===== src/rtl/fetch_controller_if.sv =====
// Fetch-side signal bundle: redirect/stall from the pipeline, imem handshake, delivered instruction.
// No storage; pure wiring between the fetch controller and its environment.
// Flow control is imem_req/imem_ready toward memory and stall from downstream.
interface fetch_controller_if #(
  parameter int ADDR_W = 5
);
  logic              stall;
  logic              redirect_valid;
  logic [ADDR_W-1:0] redirect_pc;
  logic              imem_req;
  logic [ADDR_W-1:0] imem_addr;
  logic              imem_ready;
  logic              instr_valid;
  logic [ADDR_W-1:0] instr_pc;
  logic [ADDR_W-1:0] pc;
  logic [7:0]        fetch_count;

  // Controller side
  modport master (
    input  stall, redirect_valid, redirect_pc, imem_ready,
    output imem_req, imem_addr, instr_valid, instr_pc, pc, fetch_count
  );

  // Pipeline / memory side
  modport slave (
    output stall, redirect_valid, redirect_pc, imem_ready,
    input  imem_req, imem_addr, instr_valid, instr_pc, pc, fetch_count
  );
endinterface


===== src/rtl/fetch_controller.sv =====
// Sequential instruction fetcher with redirect handling and a one-deep pending-redirect slot.
// One cycle from imem_ready to instr_valid; back-to-back fetch sustains one instruction per ready cycle.
// stall is sampled only at completion and in STALLED; an outstanding request is never withdrawn by it.
module fetch_controller #(
  parameter int ADDR_W   = 5,
  parameter int STEP     = 4,
  parameter int RESET_PC = 0
) (
  input logic              clk,
  input logic              rst_n,
  fetch_controller_if.master bus
);

  localparam logic [1:0] IDLE    = 2'd0;
  localparam logic [1:0] FETCH   = 2'd1;
  localparam logic [1:0] STALLED = 2'd2;

  localparam logic [ADDR_W-1:0] STEP_V  = ADDR_W'(STEP);
  localparam logic [ADDR_W-1:0] RESET_V = ADDR_W'(RESET_PC);

  logic [1:0]        state, state_nxt;
  logic [ADDR_W-1:0] pc_q, pc_nxt;
  logic              pend, pend_nxt;
  logic [ADDR_W-1:0] pend_pc, pend_pc_nxt;
  logic              instr_valid_q, instr_valid_nxt;
  logic [ADDR_W-1:0] instr_pc_q, instr_pc_nxt;
  logic [7:0]        count_q, count_nxt;

  // Next-state and datapath decisions for every state
  always_comb begin
    state_nxt       = state;
    pc_nxt          = pc_q;
    pend_nxt        = pend;
    pend_pc_nxt     = pend_pc;
    instr_valid_nxt = 1'b0;
    instr_pc_nxt    = instr_pc_q;
    count_nxt       = count_q;

    case (state)
      IDLE: begin
        // Reset-only state; always moves on, taking any redirect with it
        state_nxt = FETCH;
        if (bus.redirect_valid) begin
          pc_nxt = bus.redirect_pc;
        end
      end

      FETCH: begin
        if (bus.imem_ready) begin
          // Request completes this cycle; the pending slot is always consumed
          pend_nxt  = 1'b0;
          state_nxt = FETCH;
          if (bus.redirect_valid) begin
            // Live redirect beats both the fetched word and any pending target
            pc_nxt = bus.redirect_pc;
          end else if (pend) begin
            // Word fetched from the stale path is dropped
            pc_nxt = pend_pc;
          end else begin
            instr_valid_nxt = 1'b1;
            instr_pc_nxt    = pc_q;
            pc_nxt          = pc_q + STEP_V;
            count_nxt       = count_q + 8'd1;
            state_nxt       = bus.stall ? STALLED : FETCH;
          end
        end else if (bus.redirect_valid) begin
          // Address must stay stable mid-request, so park the target; newest wins
          pend_nxt    = 1'b1;
          pend_pc_nxt = bus.redirect_pc;
        end
      end

      STALLED: begin
        if (bus.redirect_valid) begin
          pc_nxt    = bus.redirect_pc;
          state_nxt = FETCH;
        end else if (!bus.stall) begin
          state_nxt = FETCH;
        end
      end

      default: begin
        state_nxt = IDLE;
      end
    endcase
  end

  // FSM state register
  always_ff @(posedge clk or negedge rst_n) begin
    if (!rst_n) begin
      state <= IDLE;
    end else begin
      state <= state_nxt;
    end
  end

  // PC and pending-redirect registers
  always_ff @(posedge clk or negedge rst_n) begin
    if (!rst_n) begin
      pc_q    <= RESET_V;
      pend    <= 1'b0;
      pend_pc <= '0;
    end else begin
      pc_q    <= pc_nxt;
      pend    <= pend_nxt;
      pend_pc <= pend_pc_nxt;
    end
  end

  // Delivery pulse, delivered address and instruction counter
  always_ff @(posedge clk or negedge rst_n) begin
    if (!rst_n) begin
      instr_valid_q <= 1'b0;
      instr_pc_q    <= '0;
      count_q       <= 8'd0;
    end else begin
      instr_valid_q <= instr_valid_nxt;
      instr_pc_q    <= instr_pc_nxt;
      count_q       <= count_nxt;
    end
  end

  // Outputs decode from registered state only; reset drops imem_req without a clock edge
  assign bus.imem_req    = (state == FETCH);
  assign bus.imem_addr   = pc_q;
  assign bus.pc          = pc_q;
  assign bus.instr_valid = instr_valid_q;
  assign bus.instr_pc    = instr_pc_q;
  assign bus.fetch_count = count_q;

  // The request address must not move while memory has not yet accepted it
  property p_addr_stable;
    @(posedge clk) disable iff (!rst_n)
      (bus.imem_req && !bus.imem_ready && !$past(!rst_n)) |=> $stable(bus.imem_addr);
  endproperty
  a_addr_stable: assert property (p_addr_stable);

endmodule


===== src/flat_wrapper.sv =====
// flat-port wrapper written by rule: the top's interface ports become plain ports
module fetch_controller_flat 
#(
  parameter int ADDR_W   = 5,
  parameter int STEP     = 4,
  parameter int RESET_PC = 0
)
  (clk, rst_n, bus_stall, bus_redirect_valid, bus_redirect_pc, bus_imem_ready, bus_imem_req, bus_imem_addr, bus_instr_valid, bus_instr_pc, bus_pc, bus_fetch_count);
  fetch_controller_if #(.ADDR_W(ADDR_W)) bus_i ();
  input logic clk;
  input logic rst_n;
  input wire logic [$bits(bus_i.stall)-1:0] bus_stall;
  input wire logic [$bits(bus_i.redirect_valid)-1:0] bus_redirect_valid;
  input wire logic [$bits(bus_i.redirect_pc)-1:0] bus_redirect_pc;
  input wire logic [$bits(bus_i.imem_ready)-1:0] bus_imem_ready;
  output wire logic [$bits(bus_i.imem_req)-1:0] bus_imem_req;
  output wire logic [$bits(bus_i.imem_addr)-1:0] bus_imem_addr;
  output wire logic [$bits(bus_i.instr_valid)-1:0] bus_instr_valid;
  output wire logic [$bits(bus_i.instr_pc)-1:0] bus_instr_pc;
  output wire logic [$bits(bus_i.pc)-1:0] bus_pc;
  output wire logic [$bits(bus_i.fetch_count)-1:0] bus_fetch_count;
  assign bus_i.stall = bus_stall;
  assign bus_i.redirect_valid = bus_redirect_valid;
  assign bus_i.redirect_pc = bus_redirect_pc;
  assign bus_i.imem_ready = bus_imem_ready;
  assign bus_imem_req = bus_i.imem_req;
  assign bus_imem_addr = bus_i.imem_addr;
  assign bus_instr_valid = bus_i.instr_valid;
  assign bus_instr_pc = bus_i.instr_pc;
  assign bus_pc = bus_i.pc;
  assign bus_fetch_count = bus_i.fetch_count;
  fetch_controller #(.ADDR_W(ADDR_W), .STEP(STEP), .RESET_PC(RESET_PC)) u_core (.clk(clk), .rst_n(rst_n), .bus(bus_i));
endmodule

===== config.mk =====
export PLATFORM = asap7
export DESIGN_NAME = fetch_controller_flat
export DESIGN_NICKNAME = d
export VERILOG_FILES = /design/src/rtl/fetch_controller_if.sv /design/src/rtl/fetch_controller.sv /design/src/flat_wrapper.sv
export SDC_FILE = /design/constraint.sdc
export NUM_CORES = 1
export LEC_CHECK = 0
export ABC_AREA = 1
export BUFFER_PORTS_ARGS = -buffer_cell BUFx2_ASAP7_75t_R
export CAP_MARGIN = 10
export CORE_ASPECT_RATIO = 1.25
export CORE_MARGIN = 1
export CORE_UTILIZATION = 51
export CORNER = TC
export CTS_CLUSTER_SIZE = 25
export DETAILED_ROUTE_END_ITERATION = 10
export PLACE_DENSITY = 0.85
export REMOVE_ABC_BUFFERS = 1
export SKIP_LAST_GASP = 1
export SLEW_MARGIN = 20
export SYNTH_ARGS = -nofsm -noshare
export SYNTH_HDL_FRONTEND = slang
export SYNTH_SLANG_ARGS = --single-unit

===== constraint.sdc =====
# times in ps, capacitances in fF
create_clock -name clk -period 245 [get_ports clk]
set_clock_uncertainty 5 [all_clocks]
set_input_delay 12.25 -clock clk [delete_from_list [all_inputs] [get_ports clk]]
set_output_delay 12.25 -clock clk [all_outputs]
set_load 0.5 [all_outputs]

Word level (Yosys, flattened, before mapping)
Index checks and enable logic that the tools add are counted.

cells by class
  add/sub/neg operators = 2
  eq/ne operators = 5
  muxes and demuxes = 18
  bitwise logic cells = 3
  reduce and logical (&&, ||, !) cells = 9

operators by type and width
  operator               number
  $mux W5                4
  $mux W2                6
  $pmux W5 S2            1
  $add A8 B1 Y8 const B  1
  $mux W1                6
  $pmux W2 S3            1
  $reduce_and A3 Y1      2
  $add A5 B3 Y5 const B  1
  $reduce_and A2 Y1      2
  $reduce_and A4 Y1      1
  $reduce_bool A2 Y1     2
  $ne A3 B3 Y1 const B   1
  $not A1 Y1             3
  $eq A2 B1 Y1 const B   1
  $eq A2 B2 Y1 const B   1
  $logic_not A2 Y1       1
  $ne A2 B1 Y1 const B   1
  $ne A2 B2 Y1 const B   1
  $reduce_or A2 Y1       1

word-level totals
  flip-flop bits (word level) = 27
  input port bits = 10
  output and inout bits = 25
  word-level logic and storage cells = 44

Logic depth before layout (Yosys ltp)
Gate-level depths: netlist (run 1).

  depth after elaboration = 5
  gate-level depth with buffers = 7

Least setup slack after synthesis (run 1)
OpenSTA, ideal clock, no wires.

  path kind = flip-flop to flip-flop
  start = reg u_core.state[0]
  end = reg u_core.pc_q[0], in the netlist u_core.bus.imem_addr[0]
  arrival = 223.8 ps
  path slack = -9.8 ps
  cell stages (with the launch flop) = 7
  buffers on the path = 0
  period minus slack after synthesis = 254.8 ps
  path through = DFFASRHQNx1 -> INVx2 -> NAND3x2 -> INVx2 -> NAND2x1 -> NAND2x1 -> OAI21x1

between the ends
  word-level cells in the longest chain between the ends = 4
  elaborated cells on any way between the ends = 9

ends and longest elaborated chain
  element                                                       RTL line                 RTL
  start: declaration                                            fetch_controller.sv:21   logic [1:0] state, state_nxt;
  start signal: assignment                                      fetch_controller.sv:93   state <= state_nxt;
  $eq A2 B2 Y1 or $logic_not A2 Y1 (tied branches)              fetch_controller.sv:39   case (state)
  $reduce_or A2 Y1 (no line)                                    -
  $ne A2 B1 Y1 (no line) or $reduce_bool A2 Y1 (tied branches)  -
  $reduce_and A3 Y1 (no line)                                   -
  end signal: assignment                                        fetch_controller.sv:104  pc_q <= pc_nxt;
  end: declaration                                              fetch_controller.sv:22   logic [ADDR_W-1:0] pc_q, pc_nxt;

Several ways; a longest one is shown, not always the timed one.
A chain may end at the register's enable or synchronous reset.

Final worst setup path (run 1)
  start = reg u_core.state[1]
  end = reg u_core.count_q[2], in the netlist u_core.bus.fetch_count[2]

between the ends
  word-level cells in the longest chain between the ends = 2

ends and longest elaborated chain
  element                      RTL line                 RTL
  $eq A2 B1 Y1                 fetch_controller.sv:39
  $reduce_and A4 Y1 (no line)  -
  end signal: assignment       fetch_controller.sv:119  count_q <= count_nxt;
  end: declaration             fetch_controller.sv:27   logic [7:0] count_q, count_nxt;

No other way between the ends.

==> metrics.txt, run 1 <==
# TYPE chip_impl_metric gauge
chip_impl_metric{name="detailed_route_via_count",unit=""} 1648
chip_impl_metric{name="critPathArrivalTime",unit="ps"} 261
chip_impl_metric{name="synth.yosys.seq_area_share",unit="%"} 42.1
chip_impl_metric{name="ys_ff_latch",unit=""} 27
chip_impl_metric{name="worst-path-buf-inv",unit=""} 1
chip_impl_info{name="cp_top_family",value="flip-flops"} 1
chip_impl_metric{name="final_net_count",unit=""} 262
chip_impl_info{name="crit_type",value="flop to flop"} 1
chip_impl_metric{name="cts_buffers",unit=""} 3
chip_impl_metric{name="post_synth.cell_area_avg",unit="sq um"} 0.145
chip_impl_metric{name="synth_top_area_share",unit="%"} 42.1
chip_impl_metric{name="global_route.usage.total",unit="%"} 6.82
chip_impl_metric{name="detail_route.wirelength",unit="um"} 408
chip_impl_info{name="status",value="finished, final reports clean"} 1
chip_impl_metric{name="slew-limit-headroom",unit="%"} 61.6
chip_impl_metric{name="clock_sinks",unit=""} 27
chip_impl_metric{name="m4RoutedLength",unit="um"} 26
chip_impl_info{name="rsz0062_at_grt",value="no"} 1
chip_impl_metric{name="hold-worst-slack",unit="ps"} 1.92
chip_impl_info{name="yosysTopAreaCell",value="DFFASRHQNx1_ASAP7_75t_R"} 1
chip_impl_metric{name="grt_first_pass_wirelength",unit="um"} 711
chip_impl_metric{name="place.port_buffers",unit=""} 34
chip_impl_info{name="most-common-layout-cells",value="BUFx2_ASAP7_75t_R (56), OAI21x1_ASAP7_75t_R (28), DFFASRHQNx1_ASAP7_75t_R (27), TIEHIx1_ASAP7_75t_R (27), INVx1_ASAP7_75t_R (20)"} 1
chip_impl_metric{name="routabilityCongestion",unit=""} 0.486
chip_impl_metric{name="period_needed",unit="ps"} 234
chip_impl_metric{name="maximum_number_of_pins_on_one_net_before_global_route_repair",unit=""} 28
chip_impl_metric{name="count_of_antenna_diodes_in_the_layout",unit=""} 0
chip_impl_metric{name="power_leakage",unit="uW"} 0.0206
chip_impl_metric{name="drt_iter0_markers",unit=""} 34
chip_impl_metric{name="finish.cell_count_without_fillers",unit=""} 307
chip_impl_metric{name="post-place-cells",unit=""} 284
chip_impl_metric{name="worst_setup_margin",unit="ps"} 11.3
chip_impl_metric{name="proportion_of_layout_cells_with_a_drive_suffix_above_1",unit="%"} 37.1
chip_impl_metric{name="dp.final_hpwl",unit="um"} 322
chip_impl_metric{name="clkSlewWorstSetupHoldPaths",unit="ps"} 44
chip_impl_metric{name="fp.dieArea",unit="sq um"} 79.5
chip_impl_metric{name="timing_worst_slew_pin_value",unit="ps"} 123
chip_impl_metric{name="detail_route.first_pass.iterations",unit=""} 4
chip_impl_metric{name="pre_cts_ws",unit="ps"} -5.73
chip_impl_metric{name="finalSetupViolations",unit=""} 0
chip_impl_metric{name="worst-path-max-fanout",unit=""} 7
chip_impl_metric{name="slowest_delay",unit="ps"} 88
chip_impl_metric{name="clockBufferDepth",unit=""} 2
chip_impl_info{name="worstPathCellList",value="NAND3x2, NOR3x2, BUFx6f, OAI21x1"} 1
chip_impl_metric{name="power_density",unit="mW/mm^2"} 16100
chip_impl_metric{name="clk-insertion-delay-late",unit="ps"} 51
chip_impl_metric{name="top_level_port_count",unit=""} 35
chip_impl_metric{name="vias_per_cell",unit=""} 5.37
chip_impl_metric{name="cts.repair_timing.setup_buffer_count",unit=""} 0
chip_impl_metric{name="start_util",unit="%"} 52.7
chip_impl_metric{name="globalRouteOverflowTotal",unit=""} 0
chip_impl_info{name="synthTopCellsByArea",value="DFFASRHQNx1_ASAP7_75t_R (42%), OAI21x1_ASAP7_75t_R (13%), NOR2x1_ASAP7_75t_R (6.8%)"} 1
chip_impl_info{name="cts_tree",value="done"} 1
chip_impl_metric{name="slew_viol_final",unit=""} 0
chip_impl_info{name="final_common_cell",value="BUFx2_ASAP7_75t_R"} 1
chip_impl_metric{name="flow.area_growth_from_synthesis",unit="%"} 29.2
chip_impl_metric{name="synthesis.instances",unit=""} 168
chip_impl_info{name="critical_path.endpoint_type",value="flop"} 1
chip_impl_metric{name="m3_length",unit="um"} 227
chip_impl_metric{name="first_global_vias",unit=""} 1670
chip_impl_metric{name="dieHeight",unit="um"} 9.72
chip_impl_metric{name="fmax",unit="MHz"} 4280
chip_impl_info{name="root_buffer",value="BUFx2_ASAP7_75t_R"} 1
chip_impl_metric{name="die_w",unit="um"} 8.18
chip_impl_metric{name="critPathRequiredTime",unit="ps"} 272
chip_impl_metric{name="antenna_viol_nets_final",unit=""} 0
chip_impl_metric{name="ys_warn_count",unit=""} 1
chip_impl_metric{name="drv.max_cap_violation_count",unit=""} 0
chip_impl_metric{name="routedLengthm2",unit="um"} 134
chip_impl_metric{name="core",unit="sq um"} 46.1
chip_impl_metric{name="remaining_drc_errors",unit=""} 0
chip_impl_metric{name="netlist-cell-type-count",unit=""} 26
chip_impl_metric{name="core.rowCount",unit=""} 28
chip_impl_info{name="start_kind",value="flop"} 1
chip_impl_info{name="hold_path.class",value="input port to flop"} 1
chip_impl_metric{name="cts_htree_levels",unit=""} 1
chip_impl_metric{name="final_hold_viol_count",unit=""} 0
chip_impl_metric{name="avgRoutedWirePerCell",unit="um"} 1.33
chip_impl_info{name="slowest_stage",value="DFFASRHQNx1_ASAP7_75t_R"} 1
chip_impl_metric{name="post_synth_instance_area",unit="sq um"} 24.3
chip_impl_metric{name="vdd_drop_max",unit="V"} 0.00310
chip_impl_metric{name="layout_worst_path_cycle_share",unit="%"} 95.4
-- layer usage --
metal  vias up  GRT usage [%]  part of all wire (%)
M3          74           15.6                    56
M4          25           1.51                   6.4
M1         661              -                     -
M6           0              0                     0
M2         888           13.0                    33
M7           -              0                     0
M5           0           2.75                   4.7
-- worst paths after layout --
path | startpoint | endpoint | slack, ps | depth (start not counted)
max | u_core.state[1]$_DFFE_PN0P_ | u_core.bus.fetch_count[2]$_DFFE_PN0P_ | 11 | 4
min | bus_redirect_pc[0] | u_core.bus.imem_addr[0]$_DFFE_PN0P_ | 2 | 5
max reg2reg | u_core.state[1]$_DFFE_PN0P_ | u_core.bus.fetch_count[2]$_DFFE_PN0P_ | 11 | 4
min reg2reg | u_core.bus.instr_pc[4]$_DFFE_PN0P_ | u_core.bus.instr_pc[4]$_DFFE_PN0P_ | 49 | 1
max in group asynchronous | rst_n | u_core.pend_pc[4]$_DFFE_PN0P_ | 188 | 4
min in group asynchronous | rst_n | u_core.state[1]$_DFFE_PN0P_ | 10 | 4
-- synth_stat cells, drive strengths merged --
cell / number
AO21: 11
DFFASRHQN: 27
NOR3: 3
BUF: 9
AND3: 1
AND2: 2
INV: 26
NOR2: 21
NAND2: 19
OA21: 1
AND4: 1
XNOR2: 1
XOR2: 8
TIEHI: 1
AOI21: 5
AOI211: 1
OAI21: 28
NAND3: 3
-- power breakdown --
group | leakage, uW | internal [uW] | switching [uW] | total, uW
registers | 0.00449 | 163 | 36.1 | 200
clock network | 0.000273 | 16.7 | 37.7 | 54.5
logic | 0.0159 | 121 | 130 | 251
-- kinds of logic (layout without fill, tap and decap cells) --
group           count (synthesis)  in the layout  share of synthesized area, %
simple gates                   50             51                          22.1
compound gates                 46             46                          20.9
buf+inv                        35             91                          8.81
flops                          27             27                          42.1
xor+xnor                        9              9                          5.93
other cells                     1             27                         0.180
-- worst register-to-register path: stages, from the launching register on --
cell and delay (ps):
DFFASRHQNx1_ASAP7_75t_R 88, NAND3x2_ASAP7_75t_R 41, NOR3x2_ASAP7_75t_R 34, BUFx6f_ASAP7_75t_R 33
OAI21x1_ASAP7_75t_R 13
-- state kept, by name, summed over array words and instances (netlist names) --
signal                  flops
u_core.state                2
u_core.pend_pc              5
u_core.pend                 1
u_core.bus.instr_pc         5
u_core.bus.imem_addr        5
u_core.bus.instr_valid      1
u_core.bus.fetch_count      8
-- per-stage QoR --
| step | cell area, sq um | total power (uW) | utilization (%) | TNS (ps) |
|---|---|---|---|---|
| floorplan | 24.6 | 370 | - | -56.5 |
| global placement | 29.6 | 447 | 64.1 | 0 |
| detailed placement | 29.6 | 450 | 64.1 | -22.0 |
| CTS | 31.2 | 507 | 67.7 | 0 |
| global route | 31.4 | 528 | 68.2 | 0 |
| finish | 31.4 | 505 | 68.2 | 0 |
-- what timing repair did --
item                       4_1_cts  5_1_grt
hold buffers                    18        0
setup endpoints to repair        5        3
pin swaps                        0        2
hold endpoints to repair        44        0
resized for setup                2        2
gates cloned                     0        1
-- cell type report --
cell class	count	area (sq um)
inverters	26	1.24
tie cells	27	1.18
fillers	255	14.7
clock buffers	4	0.292
repair buffers	61	4.69
well taps	56	1.63
multi-input cells	106	12.2
flip-flops and latches	27	10.2
(Power assumes the default switching activity.)
==> run 2, diff against run 1 <==
--- a/config.mk
+++ b/config.mk
@@ -8,7 +8,6 @@
 export ABC_AREA = 1
 export BUFFER_PORTS_ARGS = -buffer_cell BUFx2_ASAP7_75t_R
 export CAP_MARGIN = 10
-export CORE_ASPECT_RATIO = 1.25
 export CORE_MARGIN = 1
 export CORE_UTILIZATION = 51
 export CORNER = TC
==> run 2 against run 1 <==
Effect of this change:
- flip-flop and latch count stayed put
- via count is 0.85% lower
- die area is 0.23% lower
- core utilization is 0.68 points lower
- sequential share of layout area is 0.21 points higher
- highest routed layer unchanged
==> metrics.txt, run 2 (synthesized netlist as in run 1, its figures left out) <==
# TYPE chip_impl_metric gauge
chip_impl_info{name="regToRegStartpoint",value="u_core.state[1]$_DFFE_PN0P_"} 1
chip_impl_metric{name="dieHeight",unit="um"} 8.91
chip_impl_metric{name="count_of_antenna_diodes_in_the_layout",unit=""} 0
chip_impl_info{name="critical_path.endpoint_type",value="flop"} 1
chip_impl_metric{name="final_net_count",unit=""} 262
chip_impl_metric{name="critPathArrivalTime",unit="ps"} 268
chip_impl_info{name="root_buffer",value="BUFx2_ASAP7_75t_R"} 1
chip_impl_metric{name="routabilityCongestion",unit=""} 0.512
chip_impl_info{name="crit_type",value="flop to flop"} 1
chip_impl_metric{name="remaining_drc_errors",unit=""} 0
chip_impl_metric{name="period_needed",unit="ps"} 238
chip_impl_metric{name="layout_worst_path_cycle_share",unit="%"} 96.9
chip_impl_metric{name="top_level_port_count",unit=""} 35
chip_impl_info{name="final_common_cell",value="BUFx2_ASAP7_75t_R"} 1
chip_impl_info{name="hold_start",value="bus_redirect_pc[0]"} 1
chip_impl_metric{name="filler_cell_count",unit=""} 255
chip_impl_metric{name="totalNegativeSetupSlack",unit="ps"} 0
chip_impl_metric{name="die_w",unit="um"} 8.91
chip_impl_metric{name="max_reg_flops",unit=""} 8
chip_impl_metric{name="cts_buffers",unit=""} 3
chip_impl_metric{name="fmax",unit="MHz"} 4210
chip_impl_metric{name="start_util",unit="%"} 52.6
chip_impl_metric{name="power_density",unit="mW/mm^2"} 16600
chip_impl_metric{name="final_hold_viol_count",unit=""} 0
chip_impl_metric{name="worst-path-max-fanout",unit=""} 5
chip_impl_metric{name="antenna_viol_nets_final",unit=""} 0
chip_impl_metric{name="drt_iter0_markers",unit=""} 31
chip_impl_metric{name="core",unit="sq um"} 46.3
chip_impl_metric{name="critPathRequiredTime",unit="ps"} 276
chip_impl_metric{name="first_global_vias",unit=""} 1652
chip_impl_metric{name="timing_worst_slew_pin_value",unit="ps"} 121
chip_impl_metric{name="grt_first_pass_wirelength",unit="um"} 737
chip_impl_metric{name="avgRoutedWirePerCell",unit="um"} 1.39
chip_impl_metric{name="proportion_of_layout_cells_with_a_drive_suffix_above_1",unit="%"} 37.1
chip_impl_metric{name="fp.dieArea",unit="sq um"} 79.3
chip_impl_metric{name="routedLengthm2",unit="um"} 151
chip_impl_metric{name="clockBufferDepth",unit=""} 2
chip_impl_metric{name="m4RoutedLength",unit="um"} 32
chip_impl_metric{name="power_leakage",unit="uW"} 0.0208
chip_impl_metric{name="global_route.usage.total",unit="%"} 7.21
chip_impl_metric{name="m3_length",unit="um"} 217
chip_impl_metric{name="detailed_route_via_count",unit=""} 1634
chip_impl_metric{name="drv.max_cap_violation_count",unit=""} 0
chip_impl_metric{name="vias_per_cell",unit=""} 5.43
chip_impl_info{name="min_to",value="u_core.bus.imem_addr[0]$_DFFE_PN0P_"} 1
chip_impl_info{name="top_layer_used",value="M5"} 1
chip_impl_metric{name="finalSetupViolations",unit=""} 0
chip_impl_metric{name="cts_htree_levels",unit=""} 1
chip_impl_info{name="worstReg2RegEnd",value="u_core.bus.imem_addr[1]$_DFFE_PN0P_"} 1
chip_impl_metric{name="core.rowCount",unit=""} 25
chip_impl_metric{name="globalRouteOverflowTotal",unit=""} 0
chip_impl_info{name="most-common-layout-cells",value="BUFx2_ASAP7_75t_R (55), OAI21x1_ASAP7_75t_R (28), DFFASRHQNx1_ASAP7_75t_R (27), TIEHIx1_ASAP7_75t_R (27), INVx1_ASAP7_75t_R (19)"} 1
chip_impl_metric{name="clkSlewWorstSetupHoldPaths",unit="ps"} 45
chip_impl_metric{name="pre_cts_ws",unit="ps"} -8.79
chip_impl_metric{name="r2r_slack",unit="ps"} 7
chip_impl_metric{name="dp.final_hpwl",unit="um"} 326
chip_impl_metric{name="timing.hold.worst_path_depth",unit=""} 5
chip_impl_info{name="rsz0062_at_grt",value="yes"} 1
chip_impl_metric{name="clk-insertion-delay-late",unit="ps"} 52
chip_impl_metric{name="totalPowerFinal",unit="uW"} 519
chip_impl_metric{name="place.port_buffers",unit=""} 34
chip_impl_metric{name="slew-limit-headroom",unit="%"} 62.2
chip_impl_metric{name="final_util",unit="%"} 67.5
chip_impl_metric{name="finish.cell_count_without_fillers",unit=""} 301
chip_impl_metric{name="maximum_number_of_pins_on_one_net_before_global_route_repair",unit=""} 28
chip_impl_metric{name="ff2ff_path_depth",unit=""} 5
chip_impl_metric{name="flow.area_growth_from_synthesis",unit="%"} 28.4
chip_impl_info{name="hold_path.class",value="input port to flop"} 1
chip_impl_metric{name="slew_viol_final",unit=""} 0
chip_impl_info{name="start_kind",value="flop"} 1
chip_impl_info{name="cts_tree",value="done"} 1
chip_impl_metric{name="detail_route.wirelength",unit="um"} 417
chip_impl_metric{name="vdd_drop_max",unit="V"} 0.00435
chip_impl_metric{name="worst_setup_margin",unit="ps"} 7.48
chip_impl_metric{name="clock_sinks",unit=""} 27
chip_impl_metric{name="post-place-cells",unit=""} 278
chip_impl_info{name="status",value="finished, final reports clean"} 1
chip_impl_metric{name="detail_route.first_pass.iterations",unit=""} 2
-- run 2: metal layers --
layer | track usage [%] | vias to the layer above
M6 | 0 | 0
M2 | 15.1 | 885
M1 | - | 660
M4 | 2.20 | 21
M5 | 1.87 | 0
M3 | 15.7 | 68
M7 | 0 | -
-- run 2: through the flow --
stage | area [sq um] | hold slack (ps)
after global routing | 31.2 | 1.66
after floorplan | 24.6 | -13.9
after global placement | 29.3 | 30.4
after detailed placement | 29.3 | 30.6
final | 31.2 | 2.55
after CTS | 31.2 | 1.48
-- run 2: repair_timing --
| item | CTS | global route |
|---|---|---|
| hold endpoints to repair | 44 | 0 |
| setup endpoints to repair | 5 | 8 |
| resized for setup | 1 | 2 |
| setup buffers | 1 | 0 |
| hold buffers | 18 | 0 |
| pin swaps | 0 | 0 |
-- run 2: cell type report --
cell class              count  area (sq um)  share of cell area (%)
clock buffers               4         0.423                    1.35
inverters                  26          1.25                    4.01
multi-input cells         105          12.0                    38.3
repair buffers             62          4.72                    15.1
flip-flops and latches     27          10.2                    32.8
tie cells                  27          1.18                    3.78
well taps                  50          1.46                    4.67
-- run 2: worst max-delay path by stage --
stage | start | endpoint | depth (start not counted)
6_report | u_core.state[1]$_DFFE_PN0P_ | u_core.bus.imem_addr[1]$_DFFE_PN0P_ | 5
5_1_grt | u_core.state[1]$_DFFE_PN0P_ | u_core.bus.imem_addr[1]$_DFFE_PN0P_ | 5
4_1_cts | u_core.state[1]$_DFFE_PN0P_ | u_core.pend_pc[3]$_DFFE_PN0P_ | 6
3_5_place_dp | u_core.state[1]$_DFFE_PN0P_ | u_core.pend_pc[3]$_DFFE_PN0P_ | 6
3_3_place_gp | u_core.state[1]$_DFFE_PN0P_ | u_core.pend_pc[2]$_DFFE_PN0P_ | 6
2_1_floorplan | u_core.state[0]$_DFFE_PN0P_ | u_core.bus.fetch_count[0]$_DFFE_PN0P_ | 4
-- run 2: worst max-delay path, stage by stage (launching register included) --
cell,delay (ps)
DFFASRHQNx1_ASAP7_75t_R,86
NAND3x2_ASAP7_75t_R,43
INVx2_ASAP7_75t_R,15
NAND2x1_ASAP7_75t_R,32
NAND2x1_ASAP7_75t_R,23
OAI21x1_ASAP7_75t_R,17
-- run 2: report_power, final --
part / internal [uW] / switching [uW]
sequential: 163 / 36.3
clock: 29.9 / 39.1
combinational: 120 / 130
total: 313 / 205
==> run 3, diff against run 2 <==
--- a/config.mk
+++ b/config.mk
@@ -9,11 +9,10 @@
 export BUFFER_PORTS_ARGS = -buffer_cell BUFx2_ASAP7_75t_R
 export CAP_MARGIN = 10
 export CORE_MARGIN = 1
-export CORE_UTILIZATION = 51
+export CORE_UTILIZATION = 56
 export CORNER = TC
-export CTS_CLUSTER_SIZE = 25
 export DETAILED_ROUTE_END_ITERATION = 10
-export PLACE_DENSITY = 0.85
+export PLACE_DENSITY = 0.88
 export REMOVE_ABC_BUFFERS = 1
 export SKIP_LAST_GASP = 1
 export SLEW_MARGIN = 20
==> constraint.sdc (replaced) <==
# times in ps, capacitances in fF
create_clock -name clk -period 260 [get_ports clk]
set_clock_uncertainty 5 [all_clocks]
set_input_delay 13 -clock clk [delete_from_list [all_inputs] [get_ports clk]]
set_output_delay 13 -clock clk [all_outputs]
set_load 0.5 [all_outputs]
==> run 3 against run 2 <==
Effect of this change:
- clock power decreased by 24%
- sequential share of layout area grew 0.40 points
- largest power group unchanged
- flip-flop and latch count is the same
- hold slack got worse by 0.14 ps
- worst setup slack better by 4.9 ps
- register-to-register slack improved by 5 ps
- critical endpoint unchanged
- final cell count shrank 1.3%
- critical path depth grew 1
- maximum frequency down 4.1%
- global-route usage down 0.45 points
==> metrics.txt, run 3 (synthesized netlist as in run 1, its figures left out) <==
# TYPE chip_impl_metric gauge
chip_impl_metric{name="final_net_count",unit=""} 260
chip_impl_metric{name="dpl_cell_area",unit="sq um"} 29.0
chip_impl_metric{name="globalRouteOverflowTotal",unit=""} 0
chip_impl_metric{name="power_density",unit="mW/mm^2"} 15400
chip_impl_metric{name="start_util",unit="%"} 57.5
chip_impl_info{name="root_buffer",value="BUFx2_ASAP7_75t_R"} 1
chip_impl_metric{name="flow.area_growth_from_synthesis",unit="%"} 26.8
chip_impl_info{name="final_common_cell",value="BUFx2_ASAP7_75t_R"} 1
chip_impl_metric{name="avgRoutedWirePerCell",unit="um"} 1.34
chip_impl_metric{name="drt_iter0_markers",unit=""} 9
chip_impl_metric{name="place.port_buffers",unit=""} 34
chip_impl_metric{name="die_w",unit="um"} 8.59
chip_impl_info{name="critical_path.endpoint_type",value="flop"} 1
chip_impl_metric{name="first_global_vias",unit=""} 1559
chip_impl_metric{name="worst-path-max-fanout",unit=""} 5
chip_impl_metric{name="remaining_drc_errors",unit=""} 0
chip_impl_metric{name="dieHeight",unit="um"} 8.59
chip_impl_info{name="cts_tree",value="done"} 1
chip_impl_metric{name="clkSlewWorstSetupHoldPaths",unit="ps"} 49
chip_impl_metric{name="vdd_drop_max",unit="V"} 0.00394
chip_impl_metric{name="detail_route.wirelength",unit="um"} 397
chip_impl_metric{name="detail_route.first_pass.iterations",unit=""} 4
chip_impl_metric{name="slew_viol_final",unit=""} 0
chip_impl_info{name="crit_top_cell",value="NAND2x1_ASAP7_75t_R"} 1
chip_impl_metric{name="cts_buffers",unit=""} 3
chip_impl_metric{name="core",unit="sq um"} 42.3
chip_impl_metric{name="critPathArrivalTime",unit="ps"} 277
chip_impl_metric{name="layout_worst_path_cycle_share",unit="%"} 95.2
chip_impl_metric{name="max_reg_flops",unit=""} 8
chip_impl_metric{name="clock_sinks",unit=""} 27
chip_impl_metric{name="timing_worst_slew_pin_value",unit="ps"} 117
chip_impl_info{name="most-common-layout-cells",value="BUFx2_ASAP7_75t_R (55), OAI21x1_ASAP7_75t_R (28), DFFASRHQNx1_ASAP7_75t_R (27), TIEHIx1_ASAP7_75t_R (27), INVx1_ASAP7_75t_R (21)"} 1
chip_impl_metric{name="power_leakage",unit="uW"} 0.0203
chip_impl_metric{name="routabilityCongestion",unit=""} 0.492
chip_impl_metric{name="fp.dieArea",unit="sq um"} 73.8
chip_impl_metric{name="grt_first_pass_wirelength",unit="um"} 665
chip_impl_metric{name="period_needed",unit="ps"} 248
chip_impl_info{name="hold_path.class",value="input port to flop"} 1
chip_impl_metric{name="clockBufferDepth",unit=""} 2
chip_impl_metric{name="top_level_port_count",unit=""} 35
chip_impl_metric{name="maximum_number_of_pins_on_one_net_before_global_route_repair",unit=""} 28
chip_impl_metric{name="slew-limit-headroom",unit="%"} 63.5
chip_impl_metric{name="dp.final_hpwl",unit="um"} 306
chip_impl_metric{name="detailed_route_via_count",unit=""} 1634
chip_impl_metric{name="vias_per_cell",unit=""} 5.50
chip_impl_info{name="start_kind",value="flop"} 1
chip_impl_metric{name="fmax",unit="MHz"} 4040
chip_impl_info{name="crit_type",value="flop to flop"} 1
chip_impl_metric{name="proportion_of_layout_cells_with_a_drive_suffix_above_1",unit="%"} 35.7
chip_impl_metric{name="core.rowCount",unit=""} 24
chip_impl_metric{name="drv.max_cap_violation_count",unit=""} 0
chip_impl_info{name="cp_top_family",value="simple AND/OR/NAND/NOR gates"} 1
chip_impl_metric{name="post_route_cell_area",unit="sq um"} 30.9
chip_impl_info{name="worstPathCellList",value="BUFx3, NAND3x2, INVx2, NAND2x1, NAND2x1, OAI21x1"} 1
chip_impl_metric{name="slowest_delay",unit="ps"} 74
chip_impl_metric{name="global_route.usage.total",unit="%"} 6.77
chip_impl_metric{name="cts_htree_levels",unit=""} 1
chip_impl_metric{name="worst-path-buf-inv",unit=""} 2
chip_impl_metric{name="count_of_antenna_diodes_in_the_layout",unit=""} 0
chip_impl_metric{name="critPathRequiredTime",unit="ps"} 289
chip_impl_metric{name="totalPowerFinal",unit="uW"} 474
chip_impl_info{name="status",value="finished, final reports clean"} 1
chip_impl_metric{name="final_hold_viol_count",unit=""} 0
chip_impl_metric{name="antenna_viol_nets_final",unit=""} 0
chip_impl_metric{name="finalSetupViolations",unit=""} 0
chip_impl_info{name="rsz0062_at_grt",value="no"} 1
chip_impl_info{name="slowest_stage",value="DFFASRHQNx1_ASAP7_75t_R"} 1
chip_impl_metric{name="clk-insertion-delay-late",unit="ps"} 52
==> run 3: cell count changes in the layout (fill, tap and decap cells not counted) <==
| cell | delta |
|---|---|
| BUFx10_ASAP7_75t_R | -1 |
| BUFx3_ASAP7_75t_R | -2 |
| INVx1_ASAP7_75t_R | +2 |
| INVx2_ASAP7_75t_R | -2 |
| INVx4_ASAP7_75t_R | +1 |
==> run 3: per-stage QoR <==
| step | hold WS [ps] | setup TNS (ps) | utilization, % | setup WS, ps | cells |
|---|---|---|---|---|---|
| after floorplan | -13.2 | -1.63 | - | -1.63 | 185 |
| after global placement | 31.3 | 0 | 68.5 | 7.12 | 273 |
| after detailed placement | 31.6 | -0.800 | 68.5 | -0.800 | 273 |
| after CTS | 0.317 | 0 | 72.3 | 6.41 | 294 |
| after global routing | 0.930 | 0 | 72.9 | 6.05 | 297 |
| final | 2.42 | 0 | 72.9 | 12.4 | 297 |
==> run 3: timing repair <==
| action | in CTS | in global routing |
|---|---|---|
| hold buffers | 17 | 1 |
| gates resized for setup | 1 | 0 |
| setup buffers | 0 | 2 |
| setup endpoints to repair | 5 | 5 |
| endpoints found under the hold margin | 44 | 1 |
| gates cloned | 0 | 0 |
==> run 3: final timing paths <==
| path | startpoint | to | slack (ps) | cells after the start |
|---|---|---|---|---|
| worst max-delay path | u_core.state[1]$_DFFE_PN0P_ | u_core.bus.imem_addr[1]$_DFFE_PN0P_ | 12 | 6 |
| worst max register to register | u_core.state[1]$_DFFE_PN0P_ | u_core.bus.imem_addr[1]$_DFFE_PN0P_ | 12 | 6 |
| max in group asynchronous | rst_n | u_core.bus.fetch_count[4]$_DFFE_PN0P_ | 206 | 4 |
| min in group asynchronous | rst_n | u_core.bus.instr_pc[2]$_DFFE_PN0P_ | 9 | 4 |
| worst min register to register | u_core.bus.instr_pc[0]$_DFFE_PN0P_ | u_core.bus.instr_pc[0]$_DFFE_PN0P_ | 49 | 1 |
| worst min-delay path | bus_redirect_pc[0] | u_core.pend_pc[0]$_DFFE_PN0P_ | 2 | 4 |
==> run 3: worst register-to-register path, delay by kind of cell (launching register included) <==
kind,cells,stage delay (ps)
buf+inv,2,48
flops,1,74
simple gates,3,88
compound gates,1,17
==> run 3: area by class of cell <==
cell class              count  area, sq um
fillers                   223         11.5
clock buffers               3        0.219
multi-input cells         105         12.0
well taps                  48         1.40
repair buffers             60         4.55
clock inverters             1       0.0875
flip-flops and latches     27         10.2
tie cells                  27         1.18
inverters                  26         1.22
==> run 3: power breakdown <==
part / internal (uW) / leakage, uW / switching, uW
clock network: 14.0 / 0.000307 / 38.4
registers: 154 / 0.00449 / 33.4
logic: 112 / 0.0155 / 123
==> run 3: routing by layer <==
metal	global-route usage (%)	wire, um	up-vias
M7	0	0	-
M6	0	0	0
M5	2.24	14	0
M4	1.70	31	23
M3	14.0	205	76
M2	14.8	145	879
M1	-	-	656
